Note: the PDK is modified. The flow below ran on ASAP7 with modified .lib files, in which the cells' delays, pin capacitances and power were randomly rescaled. The results are therefore not those of the original ASAP7. The other PDK files (.lef, .gds, wire RC) are unchanged.

**src/rtl/cache_ram_arb.sv**
```systemverilog
// Read/refill arbiter for a single-port cache line RAM.
// Define CACHE_INIT_SWEEP_EN to zero every entry after reset.
module cache_ram_arb #(
  parameter int INDEX_W = 6,
  parameter int LINE_W  = 128,
  parameter int ENTRIES = 64
) (
  input  logic               clk,
  input  logic               rstn,
  input  logic               rd_req,
  input  logic [INDEX_W-1:0] rd_index,
  output logic               rd_gnt,
  output logic               rd_rvalid,
  output logic [LINE_W-1:0]  rd_rdata,
  input  logic               wr_req,
  input  logic [INDEX_W-1:0] wr_index,
  input  logic [LINE_W-1:0]  wr_wdata,
  output logic               wr_gnt,
  output logic [INDEX_W-1:0] ram_index,
  output logic               ram_wen,
  output logic [LINE_W-1:0]  ram_wdata,
  input  logic [LINE_W-1:0]  ram_rdata,
  output logic               init_done
);

  if (ENTRIES != (1 << INDEX_W)) begin : g_bad_cfg
    $error("cache_ram_arb: ENTRIES must equal 2**INDEX_W");
  end

  logic               run;
  logic               sweep;
  logic [INDEX_W-1:0] sweep_index;
  logic               last_wr;
  logic [INDEX_W-1:0] last_index;

`ifdef CACHE_INIT_SWEEP_EN
  typedef enum logic {
    INIT,
    RUN
  } state_t;

  state_t             state;
  state_t             state_nxt;
  logic [INDEX_W-1:0] cnt;

  always_ff @(posedge clk or negedge rstn) begin
    if (!rstn) begin
      state <= INIT;
      cnt   <= '0;
    end else begin
      state <= state_nxt;
      if (state == INIT) cnt <= cnt + INDEX_W'(1);
    end
  end

  always_comb begin
    state_nxt = state;
    if (state == INIT && cnt == INDEX_W'(ENTRIES - 1))
      state_nxt = RUN;
  end

  assign run         = (state == RUN);
  assign sweep       = (state == INIT);
  assign sweep_index = cnt;
`else
  assign run         = 1'b1;
  assign sweep       = 1'b0;
  assign sweep_index = '0;
`endif

  assign init_done = run;

  // last_wr=1 means the write side won the most recent grant
  always_comb begin
    rd_gnt    = 1'b0;
    wr_gnt    = 1'b0;
    ram_wen   = 1'b0;
    ram_wdata = '0;
    ram_index = last_index;
    if (rstn) begin
      if (sweep) begin
        ram_wen   = 1'b1;
        ram_index = sweep_index;
      end else if (run) begin
        if (rd_req && (!wr_req || last_wr))
          rd_gnt = 1'b1;
        else if (wr_req)
          wr_gnt = 1'b1;
        if (rd_gnt) begin
          ram_index = rd_index;
        end
        if (wr_gnt) begin
          ram_index = wr_index;
          ram_wen   = 1'b1;
          ram_wdata = wr_wdata;
        end
      end
    end
  end

  always_ff @(posedge clk or negedge rstn) begin
    if (!rstn) begin
      last_wr    <= 1'b1;
      last_index <= '0;
      rd_rvalid  <= 1'b0;
      rd_rdata   <= '0;
    end else begin
      last_index <= ram_index;
      if (rd_gnt || wr_gnt) last_wr <= wr_gnt;
      rd_rvalid <= rd_gnt;
      if (rd_gnt) rd_rdata <= ram_rdata;
    end
  end

endmodule

```
**config.mk**
```make
export PLATFORM = asap7
export DESIGN_NAME = cache_ram_arb
export DESIGN_NICKNAME = d
export VERILOG_FILES = /design/src/rtl/cache_ram_arb.sv
export SDC_FILE = /design/constraint.sdc
export NUM_CORES = 1
export LEC_CHECK = 0
export CORE_ASPECT_RATIO = 1.4
export CORE_MARGIN = 2
export CORE_UTILIZATION = 31
export CORNER = WC
export CTS_BUF_LIST = BUFx16f_ASAP7_75t_R
export DETAILED_ROUTE_END_ITERATION = 8
export DONT_BUFFER_PORTS = 1
export PLACE_DENSITY = 0.55
export SYNTH_ARGS = -nofsm -noshare
export SYNTH_HDL_FRONTEND = slang
export SYNTH_SLANG_ARGS = --single-unit
export WC_NLDM_LIB_FILES = /design/modified/asap7sc7p5t_AO_RVT_SS_nldm_211120.lib /design/modified/asap7sc7p5t_INVBUF_RVT_SS_nldm_220122.lib /design/modified/asap7sc7p5t_OA_RVT_SS_nldm_211120.lib /design/modified/asap7sc7p5t_SIMPLE_RVT_SS_nldm_211120.lib /design/modified/asap7sc7p5t_SEQ_RVT_SS_nldm_220123.lib
```
**constraint.sdc**
```tcl
# times in ps, capacitances in fF
create_clock -name clk -period 465 [get_ports clk]
set_clock_uncertainty 20 [all_clocks]
set_input_delay 23.25 -clock clk [delete_from_list [all_inputs] [get_ports clk]]
set_output_delay 23.25 -clock clk [all_outputs]
set_load 3 [all_outputs]
```
**asap7_excerpts/config.mk**
```make
# Excerpt of asap7/config.mk
# The design's config.mk overrides what is set with ?=.
export DONT_USE_CELLS          = *x1p*_ASAP7* *xp*_ASAP7*
export DONT_USE_CELLS          += SDF* ICG*
export IO_PLACER_H             ?= M4
export IO_PLACER_V             ?= M5
export MIN_ROUTING_LAYER       ?= M2
export MIN_CLK_ROUTING_LAYER   ?= M4
export MAX_ROUTING_LAYER       ?= M7
```
**asap7_excerpts/tech.lef**
```lef
# Excerpt of asap7/lef/asap7_tech_1x_201209.lef
LAYER M2
  TYPE ROUTING ;
  DIRECTION HORIZONTAL ;
  WIDTH 0.018 ;
  PITCH 0.045 0.036 ;
END M2
LAYER M3
  TYPE ROUTING ;
  DIRECTION VERTICAL ;
  PITCH 0.036 ;
  WIDTH 0.018 ;
END M3
LAYER M4
  TYPE ROUTING ;
  DIRECTION HORIZONTAL ;
  PITCH 0.048 ;
  WIDTH 0.024 ;
END M4
LAYER M5
  TYPE ROUTING ;
  DIRECTION VERTICAL ;
  PITCH 0.048 ;
  WIDTH 0.024 ;
END M5
LAYER M6
  TYPE ROUTING ;
  DIRECTION HORIZONTAL ;
  PITCH 0.064 ;
  WIDTH 0.032 ;
END M6
LAYER M7
  TYPE ROUTING ;
  DIRECTION VERTICAL ;
  PITCH 0.064 ;
  WIDTH 0.032 ;
  TYPE ROUTING ;
  DIRECTION VERTICAL ;
END M7
# Excerpt of asap7/lef/asap7sc7p5t_28_R_1x_220121a.lef
SITE asap7sc7p5t
  CLASS CORE ;
  SIZE 0.054 BY 0.270 ;
END asap7sc7p5t
```
**asap7_excerpts/setRC.tcl**
```tcl
# Excerpt of asap7/setRC.tcl
# Resistance in kohm and capacitance in fF, per um of wire. Final timing uses extracted values instead.
set_layer_rc -layer M2 -resistance 4.62311E-02 -capacitance 1.84542E-01
set_layer_rc -layer M3 -resistance 3.63251E-02 -capacitance 1.53955E-01
set_layer_rc -layer M4 -resistance 2.03083E-02 -capacitance 1.89434E-01
set_layer_rc -layer M5 -resistance 1.93005E-02 -capacitance 1.71593E-01
set_layer_rc -layer M6 -resistance 1.18619E-02 -capacitance 1.76146E-01
set_layer_rc -layer M7 -resistance 1.25311E-02 -capacitance 1.47030E-01
set_wire_rc -signal -resistance 3.23151E-02 -capacitance 1.73323E-01
set_wire_rc -clock -resistance 5.13971E-02 -capacitance 1.44549E-01
```
**asap7_excerpts/modified/cells.lib**
```liberty
/* modified .lib (not the original values) */
/* Excerpt of the modified library that the flow read. Cells: for some kinds of gate, the type with
   the most instances after synthesis of the first run. Some cells of the worst setup path after
   synthesis of the first run are included. Delay tables are given for some arcs of that path, cut
   to the rows and columns near its slews and loads. Further tables are examples, with their first
   few index points only. All files have the units and conditions of the first. Everything else is
   left out. */
/* /design/modified/asap7sc7p5t_AO_RVT_SS_nldm_211120.lib (modified) */
library (asap7sc7p5t_AO_RVT_SS_nldm_211120) {
  delay_model : table_lookup;
  capacitive_load_unit (1,ff);
  leakage_power_unit : "1pW";
  time_unit : "1ps";
  voltage_unit : "1V";
  nom_voltage : 0.63;
  lu_table_template (delay_template_7x7_x1) {
    variable_1 : input_net_transition;
    variable_2 : total_output_net_capacitance;
  }
  power_lut_template (power_template_7x7_x1) {
    variable_1 : input_transition_time;
    variable_2 : total_output_net_capacitance;
  }
  cell (AO21x1_ASAP7_75t_R) {
    area : 0.08748;
    leakage_power () {
      value : 3223.05;
    }
    pin (Y) {
      direction : output;
      function : "(A1 * A2) + (B)";
      timing () {
        related_pin : "A1";
        timing_sense : positive_unate;
        timing_type : combinational;
        cell_rise (delay_template_7x7_x1) {
          index_1 ("5, 10, 20");
          index_2 ("0.72, 1.44");
          values ( \
            "22.8133, 27.6678", \
            "23.9807, 28.8381", \
            "26.2386, 31.0643" \
          );
        }
      }
      internal_power () {
        related_pin : "B";
        when : "(!A1 * !A2)";
        rise_power (power_template_7x7_x1) {
          index_1 ("5, 10, 20");
          index_2 ("0.72, 1.44, 2.88");
          values ( \
            "0.0536688, 0.0554294, 0.0567749", \
            "0.0521142, 0.0539429, 0.0554156", \
            "0.0492559, 0.0508739, 0.0527061" \
          );
        }
      }
    }
    pin (A1) {
      direction : input;
      capacitance : 0.571102;
      rise_capacitance : 0.571102;
      fall_capacitance : 0.562837;
    }
    pin (A2) {
      direction : input;
      capacitance : 0.58636;
      rise_capacitance : 0.586096;
      fall_capacitance : 0.58636;
    }
    pin (B) {
      direction : input;
      capacitance : 0.587347;
      rise_capacitance : 0.583129;
      fall_capacitance : 0.587347;
    }
  }
}
/* /design/modified/asap7sc7p5t_INVBUF_RVT_SS_nldm_220122.lib (modified) */
library (asap7sc7p5t_INVBUF_RVT_SS_nldm_211120) {
  lu_table_template (delay_template_7x7_x1) {
    variable_1 : input_net_transition;
    variable_2 : total_output_net_capacitance;
  }
  cell (BUFx2_ASAP7_75t_R) {
    area : 0.0729;
    leakage_power () {
      value : 3281.47;
    }
    pin (Y) {
      direction : output;
      function : "A";
      timing () {
        related_pin : "A";
        timing_sense : positive_unate;
        timing_type : combinational;
        cell_rise (delay_template_7x7_x1) {
          index_1 ("40, 80");
          index_2 ("5.76, 11.52");
          values ( \
            "62.0093, 84.3367", \
            "74.5702, 97.055" \
          );
        }
      }
    }
    pin (A) {
      direction : input;
      capacitance : 0.471045;
      rise_capacitance : 0.471045;
      fall_capacitance : 0.470929;
    }
  }
  cell (INVx1_ASAP7_75t_R) {
    area : 0.04374;
    leakage_power () {
      value : 1435.53;
    }
    pin (Y) {
      direction : output;
      function : "!A";
      timing () {
        related_pin : "A";
        timing_sense : negative_unate;
        timing_type : combinational;
        cell_rise (delay_template_7x7_x1) {
          index_1 ("5, 10, 20");
          index_2 ("0.72, 1.44, 2.88");
          values ( \
            "14.8047, 21.7887, 35.5793", \
            "17.4412, 24.4734, 38.2797", \
            "22.6629, 29.8429, 43.6802" \
          );
        }
      }
    }
    pin (A) {
      direction : input;
      capacitance : 0.596129;
      rise_capacitance : 0.596129;
      fall_capacitance : 0.595455;
    }
  }
}
/* /design/modified/asap7sc7p5t_OA_RVT_SS_nldm_211120.lib (modified) */
library (asap7sc7p5t_OA_RVT_SS_nldm_211120) {
  lu_table_template (delay_template_7x7_x1) {
    variable_1 : input_net_transition;
    variable_2 : total_output_net_capacitance;
  }
  cell (OA21x2_ASAP7_75t_R) {
    area : 0.10206;
    leakage_power () {
      value : 5066.23;
    }
    pin (Y) {
      direction : output;
      function : "(A1 * B) + (A2 * B)";
    }
    pin (A1) {
      direction : input;
      capacitance : 0.682297;
      rise_capacitance : 0.67608;
      fall_capacitance : 0.682297;
    }
    pin (A2) {
      direction : input;
      capacitance : 0.722089;
      rise_capacitance : 0.722089;
      fall_capacitance : 0.721053;
    }
    pin (B) {
      direction : input;
      capacitance : 0.707039;
      rise_capacitance : 0.707039;
      fall_capacitance : 0.698978;
    }
  }
  cell (OA31x2_ASAP7_75t_R) {
    area : 0.2187;
    pin (Y) {
      direction : output;
      function : "(A1 * B1) + (A2 * B1) + (A3 * B1)";
      timing () {
        related_pin : "A3";
        timing_sense : positive_unate;
        timing_type : combinational;
        cell_rise (delay_template_7x7_x1) {
          index_1 ("20, 40, 80, 160");
          index_2 ("2.88, 5.76");
          values ( \
            "63.2132, 77.3671", \
            "72.1026, 86.2169", \
            "87.6174, 101.933", \
            "109.805, 124.397" \
          );
        }
      }
    }
    pin (A1) {
      direction : input;
      capacitance : 1.09213;
      rise_capacitance : 1.07889;
      fall_capacitance : 1.09213;
    }
    pin (A2) {
      direction : input;
      capacitance : 1.09779;
      rise_capacitance : 1.08763;
      fall_capacitance : 1.09779;
    }
    pin (A3) {
      direction : input;
      capacitance : 1.33544;
      rise_capacitance : 1.33544;
      fall_capacitance : 1.33126;
    }
    pin (B1) {
      direction : input;
      capacitance : 0.61999;
      rise_capacitance : 0.61999;
      fall_capacitance : 0.612408;
    }
  }
}
/* /design/modified/asap7sc7p5t_SIMPLE_RVT_SS_nldm_211120.lib (modified) */
library (asap7sc7p5t_SIMPLE_RVT_SS_nldm_211120) {
  lu_table_template (delay_template_7x7_x1) {
    variable_1 : input_net_transition;
    variable_2 : total_output_net_capacitance;
  }
  power_lut_template (power_template_7x7_x1) {
    variable_1 : input_transition_time;
    variable_2 : total_output_net_capacitance;
  }
  cell (AND2x2_ASAP7_75t_R) {
    area : 0.08748;
    leakage_power () {
      value : 2732.74;
    }
    pin (Y) {
      direction : output;
      function : "(A * B)";
      internal_power () {
        related_pin : "B";
        rise_power (power_template_7x7_x1) {
          index_1 ("5, 10");
          index_2 ("1.44, 2.88, 5.76");
          values ( \
            "0.151344, 0.157939, 0.163795", \
            "0.149494, 0.155651, 0.161668" \
          );
        }
      }
    }
    pin (A) {
      direction : input;
      capacitance : 0.572795;
      rise_capacitance : 0.572795;
      fall_capacitance : 0.559557;
    }
    pin (B) {
      direction : input;
      capacitance : 0.627697;
      rise_capacitance : 0.627057;
      fall_capacitance : 0.627697;
    }
  }
  cell (AND3x1_ASAP7_75t_R) {
    area : 0.08748;
    pin (Y) {
      direction : output;
      function : "(A * B * C)";
      timing () {
        related_pin : "C";
        timing_sense : positive_unate;
        timing_type : combinational;
        cell_rise (delay_template_7x7_x1) {
          index_1 ("20, 40, 80");
          index_2 ("0.72, 1.44");
          values ( \
            "61.4318, 71.0587", \
            "67.6234, 77.2878", \
            "77.6396, 87.5747" \
          );
        }
      }
    }
    pin (A) {
      direction : input;
      capacitance : 0.702295;
      rise_capacitance : 0.700219;
      fall_capacitance : 0.702295;
    }
    pin (B) {
      direction : input;
      capacitance : 0.65425;
      rise_capacitance : 0.65425;
      fall_capacitance : 0.64254;
    }
    pin (C) {
      direction : input;
      capacitance : 0.653239;
      rise_capacitance : 0.653239;
      fall_capacitance : 0.639265;
    }
  }
  cell (NAND2x1_ASAP7_75t_R) {
    area : 0.08748;
    leakage_power () {
      value : 1703.23;
    }
    pin (Y) {
      direction : output;
      function : "(!A) + (!B)";
      timing () {
        related_pin : "A";
        timing_sense : negative_unate;
        timing_type : combinational;
        cell_rise (delay_template_7x7_x1) {
          index_1 ("20, 40, 80");
          index_2 ("2.88, 5.76");
          values ( \
            "34.1866, 52.6034", \
            "41.6962, 59.7493", \
            "55.7601, 74.9307" \
          );
        }
      }
    }
    pin (A) {
      direction : input;
      capacitance : 0.934148;
      rise_capacitance : 0.934148;
      fall_capacitance : 0.901344;
    }
    pin (B) {
      direction : input;
      capacitance : 0.933688;
      rise_capacitance : 0.933596;
      fall_capacitance : 0.933688;
    }
  }
  cell (NOR2x1_ASAP7_75t_R) {
    area : 0.08748;
    leakage_power () {
      value : 3124.34;
    }
    pin (Y) {
      direction : output;
      function : "(!A * !B)";
      timing () {
        related_pin : "A";
        timing_sense : negative_unate;
        timing_type : combinational;
        cell_rise (delay_template_7x7_x1) {
          index_1 ("5, 10");
          index_2 ("0.72, 1.44, 2.88");
          values ( \
            "13.6658, 18.2229, 27.2376", \
            "15.2653, 19.8562, 28.9079" \
          );
        }
      }
    }
    pin (A) {
      direction : input;
      capacitance : 0.864989;
      rise_capacitance : 0.840045;
      fall_capacitance : 0.864989;
    }
    pin (B) {
      direction : input;
      capacitance : 0.879202;
      rise_capacitance : 0.879202;
      fall_capacitance : 0.877617;
    }
  }
  cell (TIEHIx1_ASAP7_75t_R) {
    area : 0.04374;
    leakage_power () {
      value : 1.42194;
    }
    pin (H) {
      direction : output;
      function : "1";
    }
  }
}
/* /design/modified/asap7sc7p5t_SEQ_RVT_SS_nldm_220123.lib (modified) */
library (asap7sc7p5t_SEQ_RVT_SS_nldm_220123) {
  lu_table_template (delay_template_7x7) {
    variable_1 : input_net_transition;
    variable_2 : total_output_net_capacitance;
  }
  power_lut_template (passive_power_template_7x1) {
    variable_1 : input_transition_time;
  }
  cell (DFFASRHQNx1_ASAP7_75t_R) {
    area : 0.37908;
    leakage_power () {
      value : 4765.22;
    }
    pin (QN) {
      direction : output;
      function : "IQN";
      timing () {
        related_pin : "CLK";
        timing_sense : non_unate;
        timing_type : rising_edge;
        cell_fall (delay_template_7x7) {
          index_1 ("5, 10");
          index_2 ("1.44, 2.88");
          values ( \
            "81.6255, 94.5435", \
            "83.312, 96.2325" \
          );
        }
      }
    }
    pin (CLK) {
      direction : input;
      capacitance : 0.464361;
      rise_capacitance : 0.464361;
      fall_capacitance : 0.463734;
      internal_power () {
        when : "(!D * !RESETN * !SETN * !QN)";
        rise_power (passive_power_template_7x1) {
          index_1 ("5, 10, 20");
          values ( \
            "0.15071, 0.149594, 0.147826" \
          );
        }
      }
    }
    pin (D) {
      direction : input;
      capacitance : 0.564758;
      rise_capacitance : 0.564758;
      fall_capacitance : 0.558212;
    }
    pin (RESETN) {
      direction : input;
      capacitance : 0.753307;
      rise_capacitance : 0.753307;
      fall_capacitance : 0.750141;
    }
    pin (SETN) {
      direction : input;
      capacitance : 1.09826;
      rise_capacitance : 1.09826;
      fall_capacitance : 1.09771;
    }
    ff (IQN,IQNN) {
      clear : "!SETN";
      clocked_on : "CLK";
      next_state : "!D";
      preset : "!RESETN";
    }
  }
}
```
# results with the modified .lib
# Cells and area after synthesis of the first run, for the excerpt's cell types
# synth_cell_usage
lib_cell	n	area_um2
DFFASRHQNx1	136	51.555
INVx1	130	5.686
AND2x2	129	11.285
AO21x1	128	11.197
AND3x1	127	11.110
BUFx2	39	2.843
NOR2x1	5	0.437
OA21x2	3	0.306
NAND2x1	3	0.262
OA31x2	1	0.219
TIEHIx1	1	0.044
types not in the excerpt (8)	30	3.558
total	732	98.502

# Cell delays on the worst setup path before layout of the first run
# Ideal clock, no wire load.
# synth_path_start
path_kind	reg-to-reg
launch_clock_arrival_ps	0.0
# synth_path_arcs
lib_cell	arc	edge_in_out	input_transition_ps	load_cap_fF	cell_delay_ps
DFFASRHQNx1	CLK -> QN	rise -> fall	0.0	2.60	90.4
NAND2x1	A -> Y	fall -> rise	52.0	2.89	46.0
BUFx2	A -> Y	rise -> rise	57.5	6.53	70.5
AND3x1	C -> Y	rise -> rise	62.8	1.34	81.7
OA31x2	A3 -> Y	rise -> rise	48.1	3.56	78.6
# synth_capture
t_arrival_ps	367.2
required_ps	406.0
slack_ps	38.7

# results with the modified .lib
==> impl_results.md, run 1 <==
- CP Max Fanout: 5
- Avg Vias per Cell: 6.80
- CP bufs+invs: 3
- IO Pins: 539
- Setup-failing EPs final: 134
- First-pass GRT wire length: 6070 um
- Count leader, synth: DFFASRHQNx1
- Residual DRC: 0
- Synthesized cell area: 98.5 sq um
- Core area: 312 sq um
- Fin. max-slew vios: 0
- Critical path launch point type: register
- Synth area leaders: DFFASRHQNx1 (52%), AND2x2 (11%), AO21x1 (11%)
- Internal power: 0.000473 W
- YS warnings: 1
- Total Routing Usage GR: 10.8%
- Dpl cells: 1003
- Global route overflow: 0
- Layout Cells excl Fill: 1357
- Die span in x: 19.1 um
- CTS tree: built
- Clock network power share: 37.1%
- Period utilization: 107%
- Number of global-route vias before repair: 7907
- Nets@finish: 1462
- Synth top area share: 52.3%
- Avg Cell Area, Syn: 0.135 sq um
- Clock root buffer: BUFx16f
- Post-synth ARST share: 100%
- Hold_ws: 1.73 ps
- Commonest cells post-synth: DFFASRHQNx1 (136), INVx1 (130), AND2x2 (129), AO21x1 (128), AND3x1 (127)
- # rows: 77
- M2 Wirelength: 1150 um
- Worst EP required: 422 ps
- Dpl cell area: 109 sq um
- Setup slack after layout: -33.2 ps
- Clock Path Buffers: 2
- Crit-path max cell delay: 101 ps
- Router iterations before antenna repair: 4
- Rel. slew slack: 21.5%
- Failing checks: negative setup slack
- Worst Hold Class: in -> async
- M3 wire length: 2040 um
- CP top delay family: buffers and inverters
- Post-detail-place hpwl: 3510 um
- #FFs+latches synth: 136
- Status: finished with violations
- WL per Instance: 3.45 um
- Max Used Layer: M7
- Cells after Synth: 732
- Critical path arrival: 455 ps
- Leak: 2730 nW
- NetSw: 0.000340 W
- Final hold viol count: 0
- Clk sinks: 136
- Final WL: 4690 um
- Cell accounting for the most synthesized area: DFFASRHQNx1
- Setup CP Type: reg -> out
- RSZ-0062 raised after global routing: true
- Sw Share: 41.6%
- Share of cells above drive strength 1: 44.2%
- Via count: 9222
- Initial Util: 31.6%
- Slew @ Worst Pin: 251 ps
- Die span in y: 25.1 um
- TritonCTS Buffers: 17
- Largest net degree at the start of global routing: 77
- Max Cap Viol: 0
- Initial DRC count: 272
- M4 routed WL: 1070 um
- Worst-skew pair later-pin latency: 100 ps
- H-Tree Depth: 4
- Area delta synth->final: 51.2%
- Clock period minus worst slack: 498 ps
- Worst-path clk slew: 21 ps
- I/O Buffers: 0
- Top_reg_cell synth: DFFASRHQNx1
- Antenna-violating nets left: 0
- Count of cell types in the netlist: 19
- Design area: 149 sq um
- Die Area: 478 sq um
- Placer congestion estimate: 0.610
- Critical-path cell list: INVx2 > AOI21x1 > BUFx6f > BUFx4 > AND2x2
- VDD IR max: 2.50 mV
- Max Freq: 2010 MHz
- Seq/Total Area, Yosys: 52.3%
- Seq pwr share: 27.3%
- Combinational power share: 35.6%
- Diode count: 0
- Power Dens Cells: 5480 mW/mm^2
- CP endpoint kind: primary output
- Slowest CP cell: DFFASRHQNx1
timing repair:
| item | in CTS | in global routing |
|---|---|---|
| setup buffers | 5 | 1 |
| cloned | 7 | 4 |
| setup endpoints to repair | 134 | 188 |
| hold buffers | 210 | 96 |
| endpoints found under the hold margin | 272 | 93 |
| pin swaps | 14 | 20 |
path summary, 6_finish.rpt:
path                                     startpoint                        to  slack (ps)  cells after the start
hold reg to reg            rd_rdata[74]$_DFFE_PN0P_  rd_rdata[74]$_DFFE_PN0P_         116                      2
setup / recovery                last_wr$_DFFE_PN1P_              ram_wdata[5]         -33                      5
min in group clk                      ram_rdata[76]  rd_rdata[76]$_DFFE_PN0P_           3                      4
max in group asynchronous                      rstn       last_wr$_DFFE_PN1P_         302                      3
hold / removal                                 rstn   rd_rdata[3]$_DFFE_PN0P_           2                      3
setup reg to reg                last_wr$_DFFE_PN1P_  rd_rdata[54]$_DFFE_PN0P_           9                      6
logic make-up after synthesis:
| logic type | share of synthesized area [%] |
|---|---|
| compound gates | 13.2 |
| other cells | 0.0444 |
| buf+inv | 10.8 |
| simple gates | 23.6 |
| flops | 52.3 |
area by class of cell:
cell class,instances,area (sq um)
clock buffers,17,5.45
clock inverters,15,1.47
fillers,1361,163
inverters,131,5.74
multi-input cells,406,43.2
flip-flops and latches,136,51.6
well taps,154,4.49
tie cells,137,5.99
repair buffers,361,31.0
metal layers:
layer / up-vias / track usage [%]
M1: 3076 / -
M2: 4666 / 16.3
M3: 1161 / 20.4
M4: 307 / 11.9
M5: 10 / 5.57
M6: 2 / 0
M7: - / 0
power groups by stage:
stage,sequential [W],combinational (W),clock [W]
global placement,0.000225,0.000225,0
floorplan,0.000224,0.000190,0
finish,0.000223,0.000290,0.000302
CTS,0.000223,0.000276,0.000307
detailed placement,0.000226,0.000225,0
global route,0.000225,0.000303,0.000317
cells in the final DEF (no fill, tap or decap):
| cell | n |
|---|---|
| BUFx2 | 302 |
| TIEHIx1 | 137 |
| DFFASRHQNx1 | 136 |
| INVx1 | 131 |
| AO21x1 | 128 |
| AND3x1 | 127 |
| AND2x4 | 119 |
| BUFx3 | 22 |
| BUFx16f | 21 |
| BUFx6f | 17 |
| AND2x2 | 11 |
| BUFx12f | 6 |
| NOR2x1 | 5 |
| INVx2 | 4 |
| AO221x2 | 4 |
| INVx3 | 4 |
| BUFx10 | 4 |
| BUFx8 | 4 |
| NAND2x1 | 3 |
| AOI21x1 | 3 |
| OA21x2 | 3 |
| INVx6 | 3 |
| INVx5 | 2 |
| BUFx4 | 2 |
| AO211x2 | 1 |
| OA31x2 | 1 |
| AO221x1 | 1 |
| CKINVDCx5p33 | 1 |
| INVx4 | 1 |
metrics by stage:
step	setup WS [ps]	power (W)	TNS (ps)	util [%]
after global placement	28.5	0.000451	0	34.8
final	-33.2	0.000816	-2869	47.7
after floorplan	38.7	0.000415	0	-
after CTS	-29.1	0.000806	-2243	45.0
after detailed placement	23.2	0.000451	0	34.8
after global routing	-48.8	0.000844	-5059	47.7
registers in the layout (all words and copies together), names as in the netlist:
name	cells
last_wr	1
rd_rvalid	1
rd_rdata	128
last_index	6
tightest hold or removal path: stages:
cell and delay, ps:
BUFx8 31, BUFx2 31, BUFx8 65
(Power assumes the default switching activity.)
==> run 2: changes to the inputs <==
--- a/config.mk
+++ b/config.mk
@@ -12,8 +12,9 @@
 export CTS_BUF_LIST = BUFx16f_ASAP7_75t_R
 export DETAILED_ROUTE_END_ITERATION = 8
 export DONT_BUFFER_PORTS = 1
-export PLACE_DENSITY = 0.55
+export PLACE_DENSITY = 0.57
 export SYNTH_ARGS = -nofsm -noshare
 export SYNTH_HDL_FRONTEND = slang
 export SYNTH_SLANG_ARGS = --single-unit
+export TNS_END_PERCENT = 100
 export WC_NLDM_LIB_FILES = /design/modified/asap7sc7p5t_AO_RVT_SS_nldm_211120.lib /design/modified/asap7sc7p5t_INVBUF_RVT_SS_nldm_220122.lib /design/modified/asap7sc7p5t_OA_RVT_SS_nldm_211120.lib /design/modified/asap7sc7p5t_SIMPLE_RVT_SS_nldm_211120.lib /design/modified/asap7sc7p5t_SEQ_RVT_SS_nldm_220123.lib
==> constraint.sdc (replaced) <==
# times in ps, capacitances in fF
create_clock -name clk -period 430 [get_ports clk]
set_clock_uncertainty 20 [all_clocks]
set_input_delay 21.5 -clock clk [delete_from_list [all_inputs] [get_ports clk]]
set_output_delay 21.5 -clock clk [all_outputs]
set_load 3 [all_outputs]
# results with the modified .lib
==> run 2 against run 1 <==
Effect of this change: the flow still finishes with violations (negative setup slack); clock-buffer cell count unchanged; design area increased by 1.3%; first-iteration DRC count increased by 0.74%; sequential cell count unchanged; non-clock buffer count increased by 10; critical endpoint is now ram_index[3]; die area unchanged; worst setup slack got worse by 32 ps.
==> impl_results.md, run 2 (synthesis gave the netlist of run 1 again) <==
- Status: finished with violations (unchanged)
- Failing checks: negative setup slack (unchanged)
- Slew @ Worst Pin: 156 ps (was 251 ps)
- Setup CP Type: reg -> out (unchanged)
- Leak: 2730 nW (about the same)
- Tot Pwr: 0.000894 W (was 0.000816 W)
- Setup TNS: -8014 ps (was -2869 ps)
- Power Dens Cells: 5930 mW/mm^2 (was 5480 mW/mm^2)
- Most frequent cells in the layout: BUFx2 (316), TIEHIx1 (137), DFFASRHQNx1 (136), INVx1 (129), AO21x1 (128) (was BUFx2 (302), TIEHIx1 (137), DFFASRHQNx1 (136), INVx1 (131), AO21x1 (128))
- Rel. slew slack: 51.1% (was 21.5%)
- Design area: 151 sq um (was 149 sq um)
- Min-Delay Startpoint: wr_index[4]
- Die span in y: 25.1 um (unchanged)
- Crit path from: last_wr$_DFFE_PN1P_ (unchanged)
- Dpl cell area: 109 sq um (about the same)
- First-pass GRT wire length: 5970 um (was 6070 um)
- Nets@finish: 1472 (was 1462)
- Worst EP required: 389 ps (was 422 ps)
- Worst Hold Class: in -> reg (was in -> async)
- Largest register FFs: 128 (unchanged)
- Residual DRC: 0 (unchanged)
- Fin. max-slew vios: 0 (unchanged)
- Initial Util: 31.6% (unchanged)
- H-Tree Depth: 4 (unchanged)
- Largest net degree at the start of global routing: 137 (was 77)
- Avg Vias per Cell: 6.82 (was 6.80)
- Critical path launch point type: register (unchanged)
- Hold_ws: 2.10 ps (was 1.73 ps)
- Worst-path clk slew: 23 ps (was 21 ps)
- Setup slack after layout: -64.8 ps (was -33.2 ps)
- Die Area: 478 sq um (unchanged)
- RSZ-0062 raised after global routing: true (unchanged)
- Worst r2r src: last_wr$_DFFE_PN1P_ (unchanged)
- Max Cap Viol: 0 (unchanged)
- WL per Instance: 3.41 um (was 3.45 um)
- Hold depth: 3
- Final hold viol count: 0 (unchanged)
- # rows: 77 (unchanged)
- CP Max Fanout: 17 (was 5)
- Total Routing Usage GR: 10.6% (was 10.8%)
- CP endpoint kind: primary output (unchanged)
- CTS tree: built (unchanged)
- Worst R2R Setup Slack: -22 ps (was 9 ps)
- Via count: 9317 (was 9222)
- Global route overflow: 0 (unchanged)
- TritonCTS Buffers: 17 (unchanged)
- VDD IR max: 3.10 mV (was 2.50 mV)
- Hold Path End: last_index[4]$_DFF_PN0_
- Final WL: 4660 um (was 4690 um)
- Initial DRC count: 274 (was 272)
- Most common cell after layout, fill and taps aside: BUFx2 (unchanged)
- Die span in x: 19.1 um (unchanged)
- Antenna-violating nets left: 0 (unchanged)
- Period utilization: 115%
- Clock root buffer: BUFx16f (unchanged)
- IO Pins: 539 (unchanged)
- Diode count: 0 (unchanged)
- Setup-failing EPs final: 247 (was 134)
- Post-detail-place hpwl: 3490 um (was 3510 um)
- Max Freq: 2020 MHz
- Area delta synth->final: 53.1% (was 51.2%)
- Worst R2R End: rd_rdata[11]$_DFFE_PN0P_ (was rd_rdata[54]$_DFFE_PN0P_)
- Placer congestion estimate: 0.627 (was 0.610)
- Worst-skew pair later-pin latency: 101 ps (was 100 ps)
- Top flop regs: rd_rdata: 128 flops, last_index: 6 flops (unchanged)
- Number of global-route vias before repair: 7952 (was 7907)
- Clock period minus worst slack: 495 ps
- Core Util, Final: 48.3% (was 47.7%)
- Top reg by flops: rd_rdata (unchanged)
- Core area: 312 sq um (unchanged)
- Router iterations before antenna repair: 4 (unchanged)
- Clock Path Buffers: 2 (unchanged)
- Critical path arrival: 453 ps (was 455 ps)
- Clk sinks: 136 (unchanged)
- R2R depth: 7 (was 6)
- I/O Buffers: 0 (unchanged)
- Share of cells above drive strength 1: 44.8% (was 44.2%)
## run 2: changes by cell type in the layout (fill, tap and decap cells not counted), moves of 3 or more
cell	previous run	this run
BUFx2	302	316
BUFx6f	17	27
BUFx3	22	13
AND2x2	11	14
AND2x4	119	116
BUFx12f	6	9
BUFx16f	21	18
BUFx8	4	1
## run 2: area by class of cell
type	instances	area [sq um]
Clock buffer	17	5.45
Clock inverter	15	2.30
Fill cell	1343	161
Inverter	131	5.76
Multi-Input combinational cell	406	43.0
Sequential cell	136	51.6
Tap cell	154	4.49
Tie cell	137	5.99
Timing Repair Buffer	371	32.3
## run 2: report_power, final
group | switching [W] | internal, W
Combinational | 0.000206 | 0.000107
Clock | 0.000154 | 0.000184
Sequential | 0.0000165 | 0.000224
Total | 0.000377 | 0.000515
## run 2: stage by stage
stage	setup slack [ps]	instances
floorplan	3.75	868
detailed placement	9.01	1005
global route	-78.7	1367
CTS	-62.8	1256
global placement	15.2	1005
finish	-64.8	1367
## run 2: worst max path at each step
stage | to | slack, ps
finish | ram_index[3] | -65
global route | ram_wdata[94] | -79
CTS | ram_wdata[42] | -63
detailed placement | rd_rdata[12]$_DFFE_PN0P_ | 9
global placement | rd_rdata[53]$_DFFE_PN0P_ | 15
floorplan | last_index[4]$_DFF_PN0_ | 4
## run 2: what timing repair did
item                                   4_1_cts  5_1_grt
gates cloned                                 1        2
endpoints found under the hold margin      271      108
pin swaps                                    7       18
hold buffers                               211      106
setup endpoints to repair                  137      243
setup buffers                                7        3
## run 2: layer usage
layer / up-vias / track usage [%] / wire length, um
M6: 0 / 0 / 0
M7: - / 0 / 0
M2: 4738 / 15.9 / 1140
M4: 331 / 10.3 / 975
M5: 6 / 6.12 / 428
M3: 1146 / 20.6 / 2120
M1: 3096 / - / -
## run 2: worst max-delay path, cell delays in order, from the launching register on
cell and delay [ps]:
DFFASRHQNx1 99, INVx2 34, AOI21x1 20, BUFx6f 46
BUFx12f 47, AO221x1 55, BUFx6f 40
